<file path="config.mk">
export PLATFORM = asap7
export DESIGN_NAME = wb_timer
export DESIGN_NICKNAME = d
export VERILOG_FILES = /design/src/rtl/wb_timer_pkg.sv /design/src/rtl/wb_timer_core.sv /design/src/rtl/wb_timer.sv
export SDC_FILE = /design/constraint.sdc
export NUM_CORES = 1
export LEC_CHECK = 0
export ABC_AREA = 1
export BUFFER_PORTS_ARGS = -buffer_cell BUFx4_ASAP7_75t_R
export CAP_MARGIN = 0
export CORE_MARGIN = 1
export CORE_UTILIZATION = 35
export CORNER = TC
export DETAILED_ROUTE_END_ITERATION = 8
export HOLD_SLACK_MARGIN = 2.0
export PLACE_DENSITY_LB_ADDON = 0.3
export REMOVE_ABC_BUFFERS = 1
export SETUP_SLACK_MARGIN = 5.0
export SLEW_MARGIN = 30
export SYNTH_ARGS = -nofsm -noshare
export SYNTH_HDL_FRONTEND = slang
export SYNTH_SLANG_ARGS = --single-unit
</file>
<file path="constraint.sdc">
# times in ps, capacitances in fF
create_clock -name sys_clk_i -period 370 [get_ports sys_clk_i]
set_clock_uncertainty 5 [all_clocks]
set_input_delay 18.5 -clock sys_clk_i [delete_from_list [all_inputs] [get_ports sys_clk_i]]
set_output_delay 18.5 -clock sys_clk_i [all_outputs]
set_load 2 [all_outputs]
</file>
<file path="src/rtl/wb_timer_pkg.sv">
// rtl/wb_timer_pkg.sv - register map, control bit indices and timer state encoding
package wb_timer_pkg;

  // Word addresses decoded from adr_i[2:0]
  localparam logic [2:0] ADDR_CTRL     = 3'd0;
  localparam logic [2:0] ADDR_PRESCALE = 3'd1;
  localparam logic [2:0] ADDR_RELOAD   = 3'd2;
  localparam logic [2:0] ADDR_COUNT    = 3'd3;
  localparam logic [2:0] ADDR_STATUS   = 3'd4;

  // CTRL and STATUS bit positions
  localparam int CTRL_EN        = 0;
  localparam int CTRL_IRQ_EN    = 1;
  localparam int CTRL_ONESHOT   = 2;
  localparam int STATUS_EXPIRED = 0;

  // IDLE: disabled, RUN: counting, HALT: one-shot expired and parked
  typedef enum logic [1:0] {
    ST_IDLE = 2'd0,
    ST_RUN  = 2'd1,
    ST_HALT = 2'd2
  } timer_state_t;

endpackage

</file>
<file path="src/rtl/wb_timer_core.sv">
// rtl/wb_timer_core.sv - prescaler, down-counter and run/halt state machine
module wb_timer_core
  import wb_timer_pkg::*;
#(
  parameter int DAT_W = 16
) (
  input  logic             clk,
  input  logic             rst_n,
  input  logic             en_wr,
  input  logic             en_wdata,
  input  logic             oneshot,
  input  logic [DAT_W-1:0] prescale,
  input  logic [DAT_W-1:0] reload,
  input  logic             cnt_wr,
  input  logic [DAT_W-1:0] cnt_wdata,
  input  logic             expired_clr,
  output logic             running,
  output logic             expire,
  output logic [DAT_W-1:0] count
);

  timer_state_t     state;
  logic [DAT_W-1:0] pre_cnt;
  logic             tick;
  logic             en_rise;

  // A fresh enable restarts the prescale period from zero
  assign en_rise = en_wr & en_wdata & ~running;

  // >= rather than == so that lowering PRESCALE mid-period ticks at once instead of wrapping
  assign tick = running & (pre_cnt >= prescale);

  // A COUNT write in the tick cycle replaces the tick's effect, including the expiry
  assign expire = tick & ~cnt_wr & (count == '0);

  // Run/halt state machine; EN is the registered running flag
  always_ff @(posedge clk or negedge rst_n) begin
    if (!rst_n) begin
      state   <= ST_IDLE;
      running <= 1'b0;
    end else begin
      case (state)
        ST_IDLE: begin
          if (en_wr && en_wdata) begin
            state   <= ST_RUN;
            running <= 1'b1;
          end
        end
        ST_RUN: begin
          if (en_wr) begin
            if (!en_wdata) begin
              state   <= ST_IDLE;
              running <= 1'b0;
            end
          end else if (expire && oneshot) begin
            state   <= ST_HALT;
            running <= 1'b0;
          end
        end
        ST_HALT: begin
          if (en_wr && en_wdata) begin
            state   <= ST_RUN;
            running <= 1'b1;
          end else if (expired_clr) begin
            state <= ST_IDLE;
          end
        end
        default: begin
          state   <= ST_IDLE;
          running <= 1'b0;
        end
      endcase
    end
  end

  // Prescaler and down-counter; reload replaces the decrement below zero
  always_ff @(posedge clk or negedge rst_n) begin
    if (!rst_n) begin
      pre_cnt <= '0;
      count   <= '0;
    end else begin
      if (en_rise || tick) begin
        pre_cnt <= '0;
      end else if (running) begin
        pre_cnt <= pre_cnt + DAT_W'(1);
      end

      if (cnt_wr) begin
        count <= cnt_wdata;
      end else if (tick) begin
        count <= (count == '0) ? reload : count - DAT_W'(1);
      end
    end
  end

endmodule

</file>
<file path="src/rtl/wb_timer.sv">
// rtl/wb_timer.sv - Wishbone pipelined timer: bus decode and register file
module wb_timer
  import wb_timer_pkg::*;
#(
  parameter int ADR_W = 16,
  parameter int DAT_W = 16
) (
  input  logic             sys_clk_i,
  input  logic             sys_rst_n_i,
  input  logic [ADR_W-1:0] adr_i,
  input  logic             cyc_i,
  input  logic             stb_i,
  input  logic             we_i,
  input  logic [DAT_W-1:0] dat_i,
  output logic [DAT_W-1:0] dat_o,
  output logic             ack_o,
  output logic             stall_o,
  output logic             irq_o
);

  logic [2:0]       reg_adr;
  logic             req;
  logic             wr;
  logic             ctrl_wr;
  logic             prescale_wr;
  logic             reload_wr;
  logic             count_wr;
  logic             status_w1c;
  logic             unused_adr;

  logic             irq_en;
  logic             oneshot;
  logic [DAT_W-1:0] prescale;
  logic [DAT_W-1:0] reload;
  logic             expired;
  logic             irq_q;
  logic             ack_q;
  logic [DAT_W-1:0] rdata_q;
  logic [DAT_W-1:0] rdata;

  logic             running;
  logic             expire;
  logic [DAT_W-1:0] count;

  assign reg_adr    = adr_i[2:0];
  assign unused_adr = ^adr_i[ADR_W-1:3];

  assign req         = cyc_i & stb_i;
  assign wr          = req & we_i;
  assign ctrl_wr     = wr & (reg_adr == ADDR_CTRL);
  assign prescale_wr = wr & (reg_adr == ADDR_PRESCALE);
  assign reload_wr   = wr & (reg_adr == ADDR_RELOAD);
  assign count_wr    = wr & (reg_adr == ADDR_COUNT);
  assign status_w1c  = wr & (reg_adr == ADDR_STATUS) & dat_i[STATUS_EXPIRED];

  wb_timer_core #(
    .DAT_W (DAT_W)
  ) u_core (
    .clk         (sys_clk_i),
    .rst_n       (sys_rst_n_i),
    .en_wr       (ctrl_wr),
    .en_wdata    (dat_i[CTRL_EN]),
    .oneshot     (oneshot),
    .prescale    (prescale),
    .reload      (reload),
    .cnt_wr      (count_wr),
    .cnt_wdata   (dat_i),
    .expired_clr (status_w1c & ~expire),
    .running     (running),
    .expire      (expire),
    .count       (count)
  );

  // Register file; a new expiry beats a simultaneous write-1-to-clear
  always_ff @(posedge sys_clk_i or negedge sys_rst_n_i) begin
    if (!sys_rst_n_i) begin
      irq_en   <= 1'b0;
      oneshot  <= 1'b0;
      prescale <= '0;
      reload   <= '0;
      expired  <= 1'b0;
      irq_q    <= 1'b0;
    end else begin
      if (ctrl_wr) begin
        irq_en  <= dat_i[CTRL_IRQ_EN];
        oneshot <= dat_i[CTRL_ONESHOT];
      end
      if (prescale_wr) begin
        prescale <= dat_i;
      end
      if (reload_wr) begin
        reload <= dat_i;
      end
      if (expire) begin
        expired <= 1'b1;
      end else if (status_w1c) begin
        expired <= 1'b0;
      end
      irq_q <= expired & irq_en;
    end
  end

  // Read mux; unmapped addresses return zero
  always_comb begin
    rdata = '0;
    case (reg_adr)
      ADDR_CTRL: begin
        rdata[CTRL_EN]      = running;
        rdata[CTRL_IRQ_EN]  = irq_en;
        rdata[CTRL_ONESHOT] = oneshot;
      end
      ADDR_PRESCALE: rdata = prescale;
      ADDR_RELOAD:   rdata = reload;
      ADDR_COUNT:    rdata = count;
      ADDR_STATUS:   rdata[STATUS_EXPIRED] = expired;
      default:       rdata = '0;
    endcase
  end

  // Every accepted request is acked next cycle; only reads carry data
  always_ff @(posedge sys_clk_i or negedge sys_rst_n_i) begin
    if (!sys_rst_n_i) begin
      ack_q   <= 1'b0;
      rdata_q <= '0;
    end else begin
      ack_q   <= req;
      rdata_q <= (req && !we_i) ? rdata : '0;
    end
  end

  // Dropping cyc_i cancels the pending ack but not the side effects already taken
  assign ack_o   = ack_q & cyc_i;
  assign dat_o   = ack_o ? rdata_q : '0;
  assign stall_o = 1'b0;
  assign irq_o   = irq_q;

endmodule

</file>
# Word level (Yosys, flattened, before mapping)
# Cells that the tools add are included.
# W data, S select, Z words.
dict set report word_totals {
  input_bits 37
  elab_cells 83
  regBits 88
  output_inout_bits 19
}
dict set report classes {
  muxes 24
  reduce_logical 14
  bitwise 19
  add_sub_neg 2
  n_lt_le_gt_ge 1
  n_eq_ne 11
}
# cell n
set ops {}
lappend ops {{$mux W16} 7}
lappend ops {{$pmux W13 S3} 1}
lappend ops {{$add A16 B1 Y16 const B} 1}
lappend ops {{$and A1 B1 Y1} 16}
lappend ops {{$ge A16 B16 Y1} 1}
lappend ops {{$logic_not A16 Y1} 1}
lappend ops {{$sub A16 B1 Y16 const B} 1}
lappend ops {{$mux W2} 6}
lappend ops {{$pmux W2 S4} 1}
lappend ops {{$eq A3 B2 Y1 const B} 2}
lappend ops {{$mux W1} 6}
lappend ops {{$ne A3 B1 Y1 const B} 2}
lappend ops {{$pmux W2 S3} 1}
lappend ops {{$reduce_bool A2 Y1} 3}
lappend ops {{$pmux W1 S5} 1}
lappend ops {{$ne A2 B1 Y1 const B} 2}
lappend ops {{$reduce_and A4 Y1} 1}
lappend ops {{$eq A3 B1 Y1 const B} 1}
lappend ops {{$eq A3 B3 Y1 const B} 1}
lappend ops {{$logic_and A1 B1 Y1} 3}
lappend ops {{$logic_not A3 Y1} 1}
lappend ops {{$ne A3 B3 Y1 const B} 1}
lappend ops {{$not A1 Y1} 3}
lappend ops {{$reduce_and A3 Y1} 1}
lappend ops {{other kinds (7)} 7}

# Depth between registers and ports, before layout
# Gate-level depths: netlist of the first run.
dict set report logic_depth {
  word_depth 11
  mapped_depth 12
  depth_no_buf 12
}

# Modules after synthesis
# From an unflattened synthesis of the first run, not the netlist that was laid out.
dict set report unflattened {
  cells_unflattened 615
  hier_area_um2 83.398
}
# module instances cells_each area_per_inst_um2 seq_area_each_um2
set by_module_without_submodules {}
lappend by_module_without_submodules {wb_timer_core 1 321 42.472 13.268}
lappend by_module_without_submodules {wb_timer 1 294 40.926 20.091}

# Least setup slack after synthesis of the first run
# No wires, ideal clock.
dict set report synth_timing {
  kind {reg-to-reg}
  start {register u_core.count[1]}
  end {register u_core.count[10]}
  path_stages_with_launch 11
  path_buffers 1
  synth_period_minus_slack_ps 336.3
  arrival_ps 307.6
  setup_slack_ps 33.7
  setup_time_ps 23.7
  required_ps 341.3
  cell_sequence {DFFASRHQNx1 > NAND2x2 > NOR3x2 > NAND3x2 > NOR3x2 > NAND2x2 > OR3x2 > NOR2x2 > BUFx6f > AO21x1 > NAND2x2}
}
dict set report synth_via {
  elab_chain_len 4
  elab_cells_between_ends 5
  classes_between {add/sub (1); mux (3); reduce/logical (1)}
}
# item line
set synth_lines {}
lappend synth_lines {{start: declaration} wb_timer_core.sv:19} ;# output logic [DAT_W-1:0] count
lappend synth_lines {{start signal: assignment} wb_timer_core.sv:89} ;# count <= cnt_wdata;
lappend synth_lines {{start signal: assignment} wb_timer_core.sv:91} ;# count <= (count == '0) ? reload : count - DAT_W'(1);
lappend synth_lines {{$sub A16 B1 Y16 or $logic_not A16 Y1 (tied branches)} wb_timer_core.sv:91}
lappend synth_lines {{$mux W16 *} wb_timer_core.sv:91}
lappend synth_lines {{$mux W16 *} wb_timer_core.sv:90} ;# end else if (tick) begin
lappend synth_lines {{$mux W16 *} wb_timer_core.sv:88} ;# if (cnt_wr) begin
# Mark *: on every way between the ends. The rest lies on a longest branch, timed or not. The select of a mux whose other input is x is not followed.
# A chain may end at the register's enable or synchronous reset.

# Final worst setup path of the first run
dict set report layout_timing {
  start {register prescale[5]}
  end {register u_core.state[1]}
}
dict set report layout_via {
  elab_chain_len 8
  elab_cells_between_ends 10
  classes_between {order compare (1); eq/ne (2); bitwise (5); reduce/logical (2)}
}
# item line
set layout_lines {}
lappend layout_lines {{start: declaration} wb_timer.sv:33} ;# logic [DAT_W-1:0] prescale;
lappend layout_lines {{start signal: assignment} wb_timer.sv:89} ;# prescale <= dat_i;
lappend layout_lines {{$ge A16 B16 Y1 *} wb_timer_core.sv:31} ;# assign tick = running & (pre_cnt >= prescale);
lappend layout_lines {{$and A1 B1 Y1 *} wb_timer_core.sv:31}
lappend layout_lines {{$and A1 B1 Y1 * (2 in series)} wb_timer_core.sv:34} ;# assign expire = tick & ~cnt_wr & (count == '0);
lappend layout_lines {{$not A1 Y1} wb_timer.sv:68} ;# .expired_clr (status_w1c & ~expire),
lappend layout_lines {{$and A1 B1 Y1} wb_timer.sv:68}
lappend layout_lines {{$ne A3 B1 Y1 (no source line)} n/a}
lappend layout_lines {{$reduce_and A4 Y1 (no source line) *} n/a}
lappend layout_lines {{end signal: assignment} wb_timer_core.sv:62} ;# state <= ST_RUN;
lappend layout_lines {{end signal: assignment} wb_timer_core.sv:65} ;# state <= ST_IDLE;
lappend layout_lines {{end signal: assignment} wb_timer_core.sv:69} ;# state <= ST_IDLE;
lappend layout_lines {{end: declaration} wb_timer_core.sv:22} ;# timer_state_t state;
# Mark *: on every way between the ends. The rest lies on a longest branch, timed or not.

==> impl_metrics.csv, run 1 <==
group,metric,value,unit
synthesis,synth-seq-area-share,0.419,
critical_path,r2r-end,"u_core.state[1]$_DFFE_PN0P_",
global_route,grt-ovfl-total,0,
critical_path,worst-path-stages,11,
clock_network,cts_tree,"built",
critical_path,rrSetupSlack,19,ps
timing,setup_viol,0,
placement,placed_area,91.1,um2
routing,avgViaCountPerCell,6.66,
power,internal_power,538,uW
final_layout,mostFrequentLayoutCells,"DFFASRHQNx1 (88), TIEHIx1 (88), INVx1 (84)",
final_layout,layout.nets,803,
power,swShare,0.381,
synthesis,synthCells,575,
timing,worstMarginPinSlew,152,ps
synthesis,avgSynthCellArea,0.138,um2
synthesis,synthesis.area,79.6,um2
critical_path,path_buf_inv,1,
power,combPwrFrac,0.388,
critical_path,cp_slowest_cell,"DFFASRHQNx1",
clock_network,clkSinkCount,88,
routing,drt_wl_total,1800,um
clock_network,clk_latency,67,ps
critical_path,worstSetupEndpointType,"flop",
routing,m3_length,875,um
routing,detail_route.first_pass.iterations,3,
floorplan,rows,55,
global_route,grt_usage,0.0778,
critical_path,path_class,"reg -> reg",
floorplan,die_w,17.1,um
final_layout,area_delta_synth_final,22.4,%
floorplan,core,223,um2
final_layout,fill_cells,1096,
job,max_cap_viol_count,0,
global_route,grt_max_degree,89,
power,pwr-share-seq,0.403,
floorplan,die_y,17.1,um
timing,clock.fmax,2850,MHz
timing,rsz0062_at_grt,"no",
placement,io_buffers,41,
routing,vias,5869,
synthesis,synth_warnings,1,
timing,min_period_over_period,0.948,
timing,hold_viol,0,
synthesis,synth_seq_cells,88,
power,p_leak,72.8,nW
placement,hpwl,1330,um
power,p_switching,331,uW
clock_network,clk_pin_slew,28,ps
clock_network,clk_path_buf_depth,2,
timing,fin_crit,351,ps
critical_path,path_common_cell,"OAI21x1",
routing,initialDrtViolationCount,118,
global_route,grt_pass1_vias,5344,
routing,drc,0,
timing,slew_violations,0,
critical_path,reg2reg_depth,11,
final_layout,fin_area,97.4,um2
critical_path,cpPeakStageDelay,81,ps
routing,drt-wirelength-per-cell,2.04,um
routing,ant_nets,0,
global_route,grt_pass1_wl,2820,um
timing,setup_tns,0,ps
run_status,status,"finished clean",
clock_network,htree_num_levels,3,
placement,gp_congestion,0.573,
power,pwr-share-clk,0.208,
floorplan,io_pins,56,
critical_path,r2r_start,"prescale[5]$_DFFE_PN0P_",
critical_path,critPathLaunchType,"flop",
power,peakVddDrop,3030,uV
synthesis,async_flop_share,1.00,
floorplan,die_area,292,um2
critical_path,startpoint,"prescale[5]$_DFFE_PN0P_",
final_layout,multiInputGateArea,40.5,um2
synthesis,synth_cell_types,41,
floorplan,initial_core_util,0.357,
timing,relSlewSlack,0.526,
critical_path,crit_end,"u_core.state[1]$_DFFE_PN0P_",
power,power_density,8920,nW/um2
critical_path,crit_family,"compound AO/OA/AOI/OAI gates",
clock_network,clock-root-buffer,"BUFx4",
final_layout,diodes,0,
critical_path,cp.arrival,396,ps
routing,drt-m2-wl,742,um
critical_path,path_max_fanout,6,
routing,wl_m4,147,um
clock_network,cts_made_buffers,9,
critical_path,crit_chain,"XOR2x2, OAI21x1, AOI21x1, OAI21x1, NAND2x2, AOI21x1, INVx1, NOR3x1, OAI21x1, OAI21x1, NAND2x1",
critical_path,cp.required,415,ps
synthesis,synth_ff_type,"DFFASRHQNx1",
final_layout,register_area,33.4,um2
worst_hold_path,hold_class,"in -> reg",
final_layout,drive_gt1_frac,0.307,
[state kept, by name, summed over array words and instances, names as in the netlist]
name,count
u_core.state,2
irq_en,1
expired,1
irq_o,1
ack_q,1
oneshot,1
prescale,16
u_core.count,16
reload,16
u_core.running,1
u_core.pre_cnt,16
rdata_q,16
[layout make-up]
cell class	instances	area share
inverters	89	0.0407
well taps	110	0.0329
flip-flops and latches	88	0.343
multi-input cells	377	0.416
clock buffers	13	0.0159
tie cells	89	0.0400
clock inverters	3	0.00284
repair buffers	112	0.109
[routing by layer]
metal | up-vias | track usage | part of all wire
M5 | 0 | 0.0171 | 0.017
M3 | 311 | 0.152 | 0.49
M7 | - | 0 | 0
M4 | 26 | 0.0183 | 0.082
M2 | 3354 | 0.194 | 0.41
M6 | 0 | 0 | 0
M1 | 2178 | - | -
[Yosys cell counts, types with 5 or more instances]
cell type	n	area share
AND2x2	18	0.020
AND3x1	43	0.047
AO21x1	34	0.037
AOI21x1	21	0.031
AOI22x1	11	0.020
BUFx2	13	0.012
DFFASRHQNx1	88	0.42
INVx1	85	0.047
NAND2x1	78	0.086
NAND3x1	9	0.018
NOR2x1	31	0.034
OA211x2	11	0.016
OA21x2	26	0.033
OA22x2	10	0.018
OAI21x1	22	0.032
OAI22x1	9	0.016
XNOR2x2	5	0.010
XOR2x2	13	0.026
[worst reg2reg max path: stages (launching register included)]
cell,delay [ps]
DFFASRHQNx1,81
XOR2x2,49
OAI21x1,12
AOI21x1,16
OAI21x1,18
NAND2x2,18
AOI21x1,30
INVx1,37
NOR3x1,21
OAI21x1,19
OAI21x1,13
NAND2x1,15
[worst min path at each step]
stage	end	from	slack (ps)	cells past startpoint
5_1_grt	reload[12]$_DFFE_PN0P_	dat_i[12]	2	4
6_report	reload[12]$_DFFE_PN0P_	dat_i[12]	8	4
3_5_place_dp	u_core.count[5]$_DFFE_PN0P_	dat_i[5]	49	3
2_1_floorplan	ack_q$_DFF_PN0_	sys_rst_n_i	-8	0
4_1_cts	u_core.pre_cnt[15]$_DFFE_PN0P_	sys_rst_n_i	3	2
3_3_place_gp	u_core.count[5]$_DFFE_PN0P_	dat_i[5]	49	3
[metrics by stage]
stage	total power, mW	util	worst slack, ps	hold WS (ps)	cells
finish	0.868	0.437	19.1	7.66	881
global route	0.902	0.437	8.06	2.26	881
floorplan	0.616	-	24.4	-7.66	642
detailed placement	0.680	0.409	12.6	49.4	815
global placement	0.676	0.409	16.2	49.0	815
CTS	0.864	0.430	10.3	3.37	870
[power groups by stage]
stage | combinational, mW | clock, mW | sequential, mW
2_1_floorplan | 0.257 | 0 | 0.358
3_3_place_gp | 0.319 | 0 | 0.357
3_5_place_dp | 0.322 | 0 | 0.358
4_1_cts | 0.331 | 0.183 | 0.351
5_1_grt | 0.355 | 0.192 | 0.355
6_report | 0.337 | 0.181 | 0.350
[logic make-up (layout without fill, tap and decap cells)]
kind of cell               Yosys count  count (layout)  share of synthesized area
buffers and inverters              109             217                     0.0718
adders and majority gates            4               4                    0.00660
DFF                                 88              88                      0.419
and+or+nand+nor                    206             207                      0.254
other                                2              89                    0.00110
AOI/OAI and AO/OA                  148             148                      0.211
xor gates and xnor gates            18              18                     0.0363
[timing repair]
action                                 in CTS  in global routing
hold buffers                               39                  4
endpoints found under the hold margin     137                 35
setup endpoints to repair                   0                  8
setup buffers                               0                  4
gates resized for setup                     0                  1
Note: power is estimated with default switching activity, not from simulation.
==> run 2: changes to the inputs <==
--- a/config.mk
+++ b/config.mk
@@ -8,6 +8,8 @@
 export ABC_AREA = 1
 export BUFFER_PORTS_ARGS = -buffer_cell BUFx4_ASAP7_75t_R
 export CAP_MARGIN = 0
+export CELL_PAD_IN_SITES_DETAIL_PLACEMENT = 1
+export CELL_PAD_IN_SITES_GLOBAL_PLACEMENT = 2
 export CORE_MARGIN = 1
 export CORE_UTILIZATION = 35
 export CORNER = TC
@@ -16,6 +18,7 @@
 export PLACE_DENSITY_LB_ADDON = 0.3
 export REMOVE_ABC_BUFFERS = 1
 export SETUP_SLACK_MARGIN = 5.0
+export SKIP_LAST_GASP = 1
 export SLEW_MARGIN = 30
 export SYNTH_ARGS = -nofsm -noshare
 export SYNTH_HDL_FRONTEND = slang
==> constraint.sdc (replaced) <==
# times in ps, capacitances in fF
create_clock -name sys_clk_i -period 370 [get_ports sys_clk_i]
set_clock_uncertainty 5 [all_clocks]
set_input_delay 74 -clock sys_clk_i [delete_from_list [all_inputs] [get_ports sys_clk_i]]
set_output_delay 74 -clock sys_clk_i [all_outputs]
set_load 2 [all_outputs]
==> impl_metrics.csv, run 2 (synthesis gave the netlist of run 1 again) <==
group,metric,value,unit
placement,gp_congestion,0.572,
power,power_density,9000,nW/um2
critical_path,crit_end,"u_core.count[5]$_DFFE_PN0P_",
clock_network,clkSinkCount,88,
critical_path,cpPeakStageDelay,77,ps
routing,wl_m4,106,um
critical_path,reg2reg_depth,10,
timing,fin_crit,351,ps
global_route,grt_pass1_vias,5458,
power,pwr-share-seq,0.411,
placement,io_buffers,41,
global_route,grt_pass1_wl,2930,um
floorplan,die_area,292,um2
final_layout,fill_cells,1421,
timing,rsz0062_at_grt,"yes",
critical_path,path_common_cell,"OAI21x1",
critical_path,crit_chain,"XOR2x2, NOR2x1, NAND2x1, OAI21x1, NAND2x2, AOI21x1, AND2x4, INVx2, AO21x1, OAI21x1",
power,combPwrFrac,0.393,
timing,min_period_over_period,0.948,
critical_path,cp.required,415,ps
critical_path,worstSetupEndpointType,"flop",
routing,drt-wirelength-per-cell,2.26,um
placement,hpwl,1440,um
critical_path,r2r_start,"prescale[7]$_DFFE_PN0P_",
timing,hold_slack,4.14,ps
clock_network,cts_made_buffers,9,
floorplan,die_y,17.1,um
routing,initialDrtViolationCount,100,
global_route,grt-ovfl-total,0,
floorplan,core,223,um2
clock_network,cts_tree,"built",
power,peakVddDrop,2240,uV
final_layout,area_delta_synth_final,18.5,%
clock_network,htree_num_levels,3,
power,p_leak,70.0,nW
timing,setup_viol,0,
timing,relSlewSlack,0.597,
final_layout,drive_gt1_frac,0.274,
routing,vias,5699,
run_status,status,"finished clean",
clock_network,clk_pin_slew,32,ps
timing,hold_viol,0,
floorplan,initial_core_util,0.357,
floorplan,die_w,17.1,um
critical_path,critPathLaunchType,"flop",
routing,m3_length,978,um
critical_path,path_class,"reg -> reg",
routing,drc,0,
power,pwr-share-clk,0.195,
job,max_cap_viol_count,0,
routing,avgViaCountPerCell,6.75,
routing,drt_wl_total,1910,um
routing,detail_route.first_pass.iterations,3,
floorplan,rows,55,
critical_path,startpoint,"prescale[7]$_DFFE_PN0P_",
routing,ant_nets,0,
clock_network,hold_buffers,0,
power,internal_power,515,uW
final_layout,diodes,0,
clock_network,clk_path_buf_depth,2,
power,p_switching,333,uW
timing,worstMarginPinSlew,129,ps
critical_path,cp_slowest_cell,"DFFASRHQNx1",
floorplan,io_pins,56,
critical_path,r2r-end,"u_core.count[5]$_DFFE_PN0P_",
global_route,grt_usage,0.0821,
timing,slew_violations,0,
final_layout,mostFrequentLayoutCells,"DFFASRHQNx1 (88), TIEHIx1 (88), INVx1 (84)",
critical_path,rrSetupSlack,19,ps
critical_path,cp.arrival,395,ps
timing,clock.fmax,2850,MHz
timing,setup_tns,0,ps
power,swShare,0.393,
critical_path,path_max_fanout,7,
clock_network,clk_latency,68,ps
final_layout,layout.nets,766,
routing,drt-m2-wl,785,um
clock_network,clock-root-buffer,"BUFx4",
worst_hold_path,hold_class,"in -> async",
global_route,grt_max_degree,89,
==> run 2: changes by cell type in the layout (fill, tap and decap cells not counted), sizes merged <==
cell	delta
NOR2	-1
INV	+1
BUF	-37
==> run 2: how the worst min path moves through the flow <==
stage,start,endpoint,slack (ps)
2_1_floorplan,sys_rst_n_i,ack_q$_DFF_PN0_,48
3_3_place_gp,expired$_DFFE_PN0P_,irq_o$_DFF_PN0_,54
3_5_place_dp,expired$_DFFE_PN0P_,irq_o$_DFF_PN0_,55
4_1_cts,dat_i[7],u_core.count[7]$_DFFE_PN0P_,25
5_1_grt,sys_rst_n_i,reload[14]$_DFFE_PN0P_,2
6_report,sys_rst_n_i,reload[14]$_DFFE_PN0P_,4
==> run 2: what timing repair did <==
item                                    in CTS  in global routing
resized for setup                            0                  1
setup buffers                                0                  3
endpoints found under the setup margin       0                  5
hold endpoints to repair                     0                  0
==> run 2: cell type report <==
cell class	count	area (um2)	share of cell area
clock buffers	12	1.24	0.0131
clock inverters	4	0.350	0.00371
inverters	89	3.97	0.0420
multi-input cells	376	40.4	0.429
flip-flops and latches	88	33.4	0.354
well taps	110	3.21	0.0340
tie cells	89	3.89	0.0413
repair buffers	76	7.89	0.0836
==> run 2: per-stage QoR <==
stage	total power, mW	std cells	area [um2]	worst slack, ps	util
global route	0.880	844	94.3	4.06	0.423
finish	0.849	844	94.3	19.4	0.423
floorplan	0.616	642	81.6	14.8	-
detailed placement	0.686	823	91.7	15.4	0.411
CTS	0.849	839	93.3	11.8	0.418
global placement	0.680	823	91.7	17.3	0.411
==> run 2: layer usage <==
| metal | up-vias | global-route usage | share of wire |
|---|---|---|---|
| M7 | - | 0 | 0 |
| M1 | 2104 | - | - |
| M5 | 0 | 0.0211 | 0.021 |
| M2 | 3337 | 0.192 | 0.41 |
| M6 | 0 | 0 | 0 |
| M3 | 222 | 0.170 | 0.51 |
| M4 | 36 | 0.0161 | 0.055 |
==> run 2: power by group through the flow <==
stage	Sequential (mW)	Combinational [mW]	Clock, mW
floorplan	0.358	0.257	0
global placement	0.356	0.324	0
detailed placement	0.357	0.329	0
CTS	0.350	0.331	0.168
global route	0.354	0.350	0.176
finish	0.349	0.334	0.166
==> run 2: critical path: cells and delay by family, from the launching register on <==
kind,cells,cell delay (ps)
AO/OA/AOI/OAI,4,98
flip-flops,1,77
AND/OR/NAND/NOR,4,84
XOR/XNOR,1,39
buffers and inverters,1,22
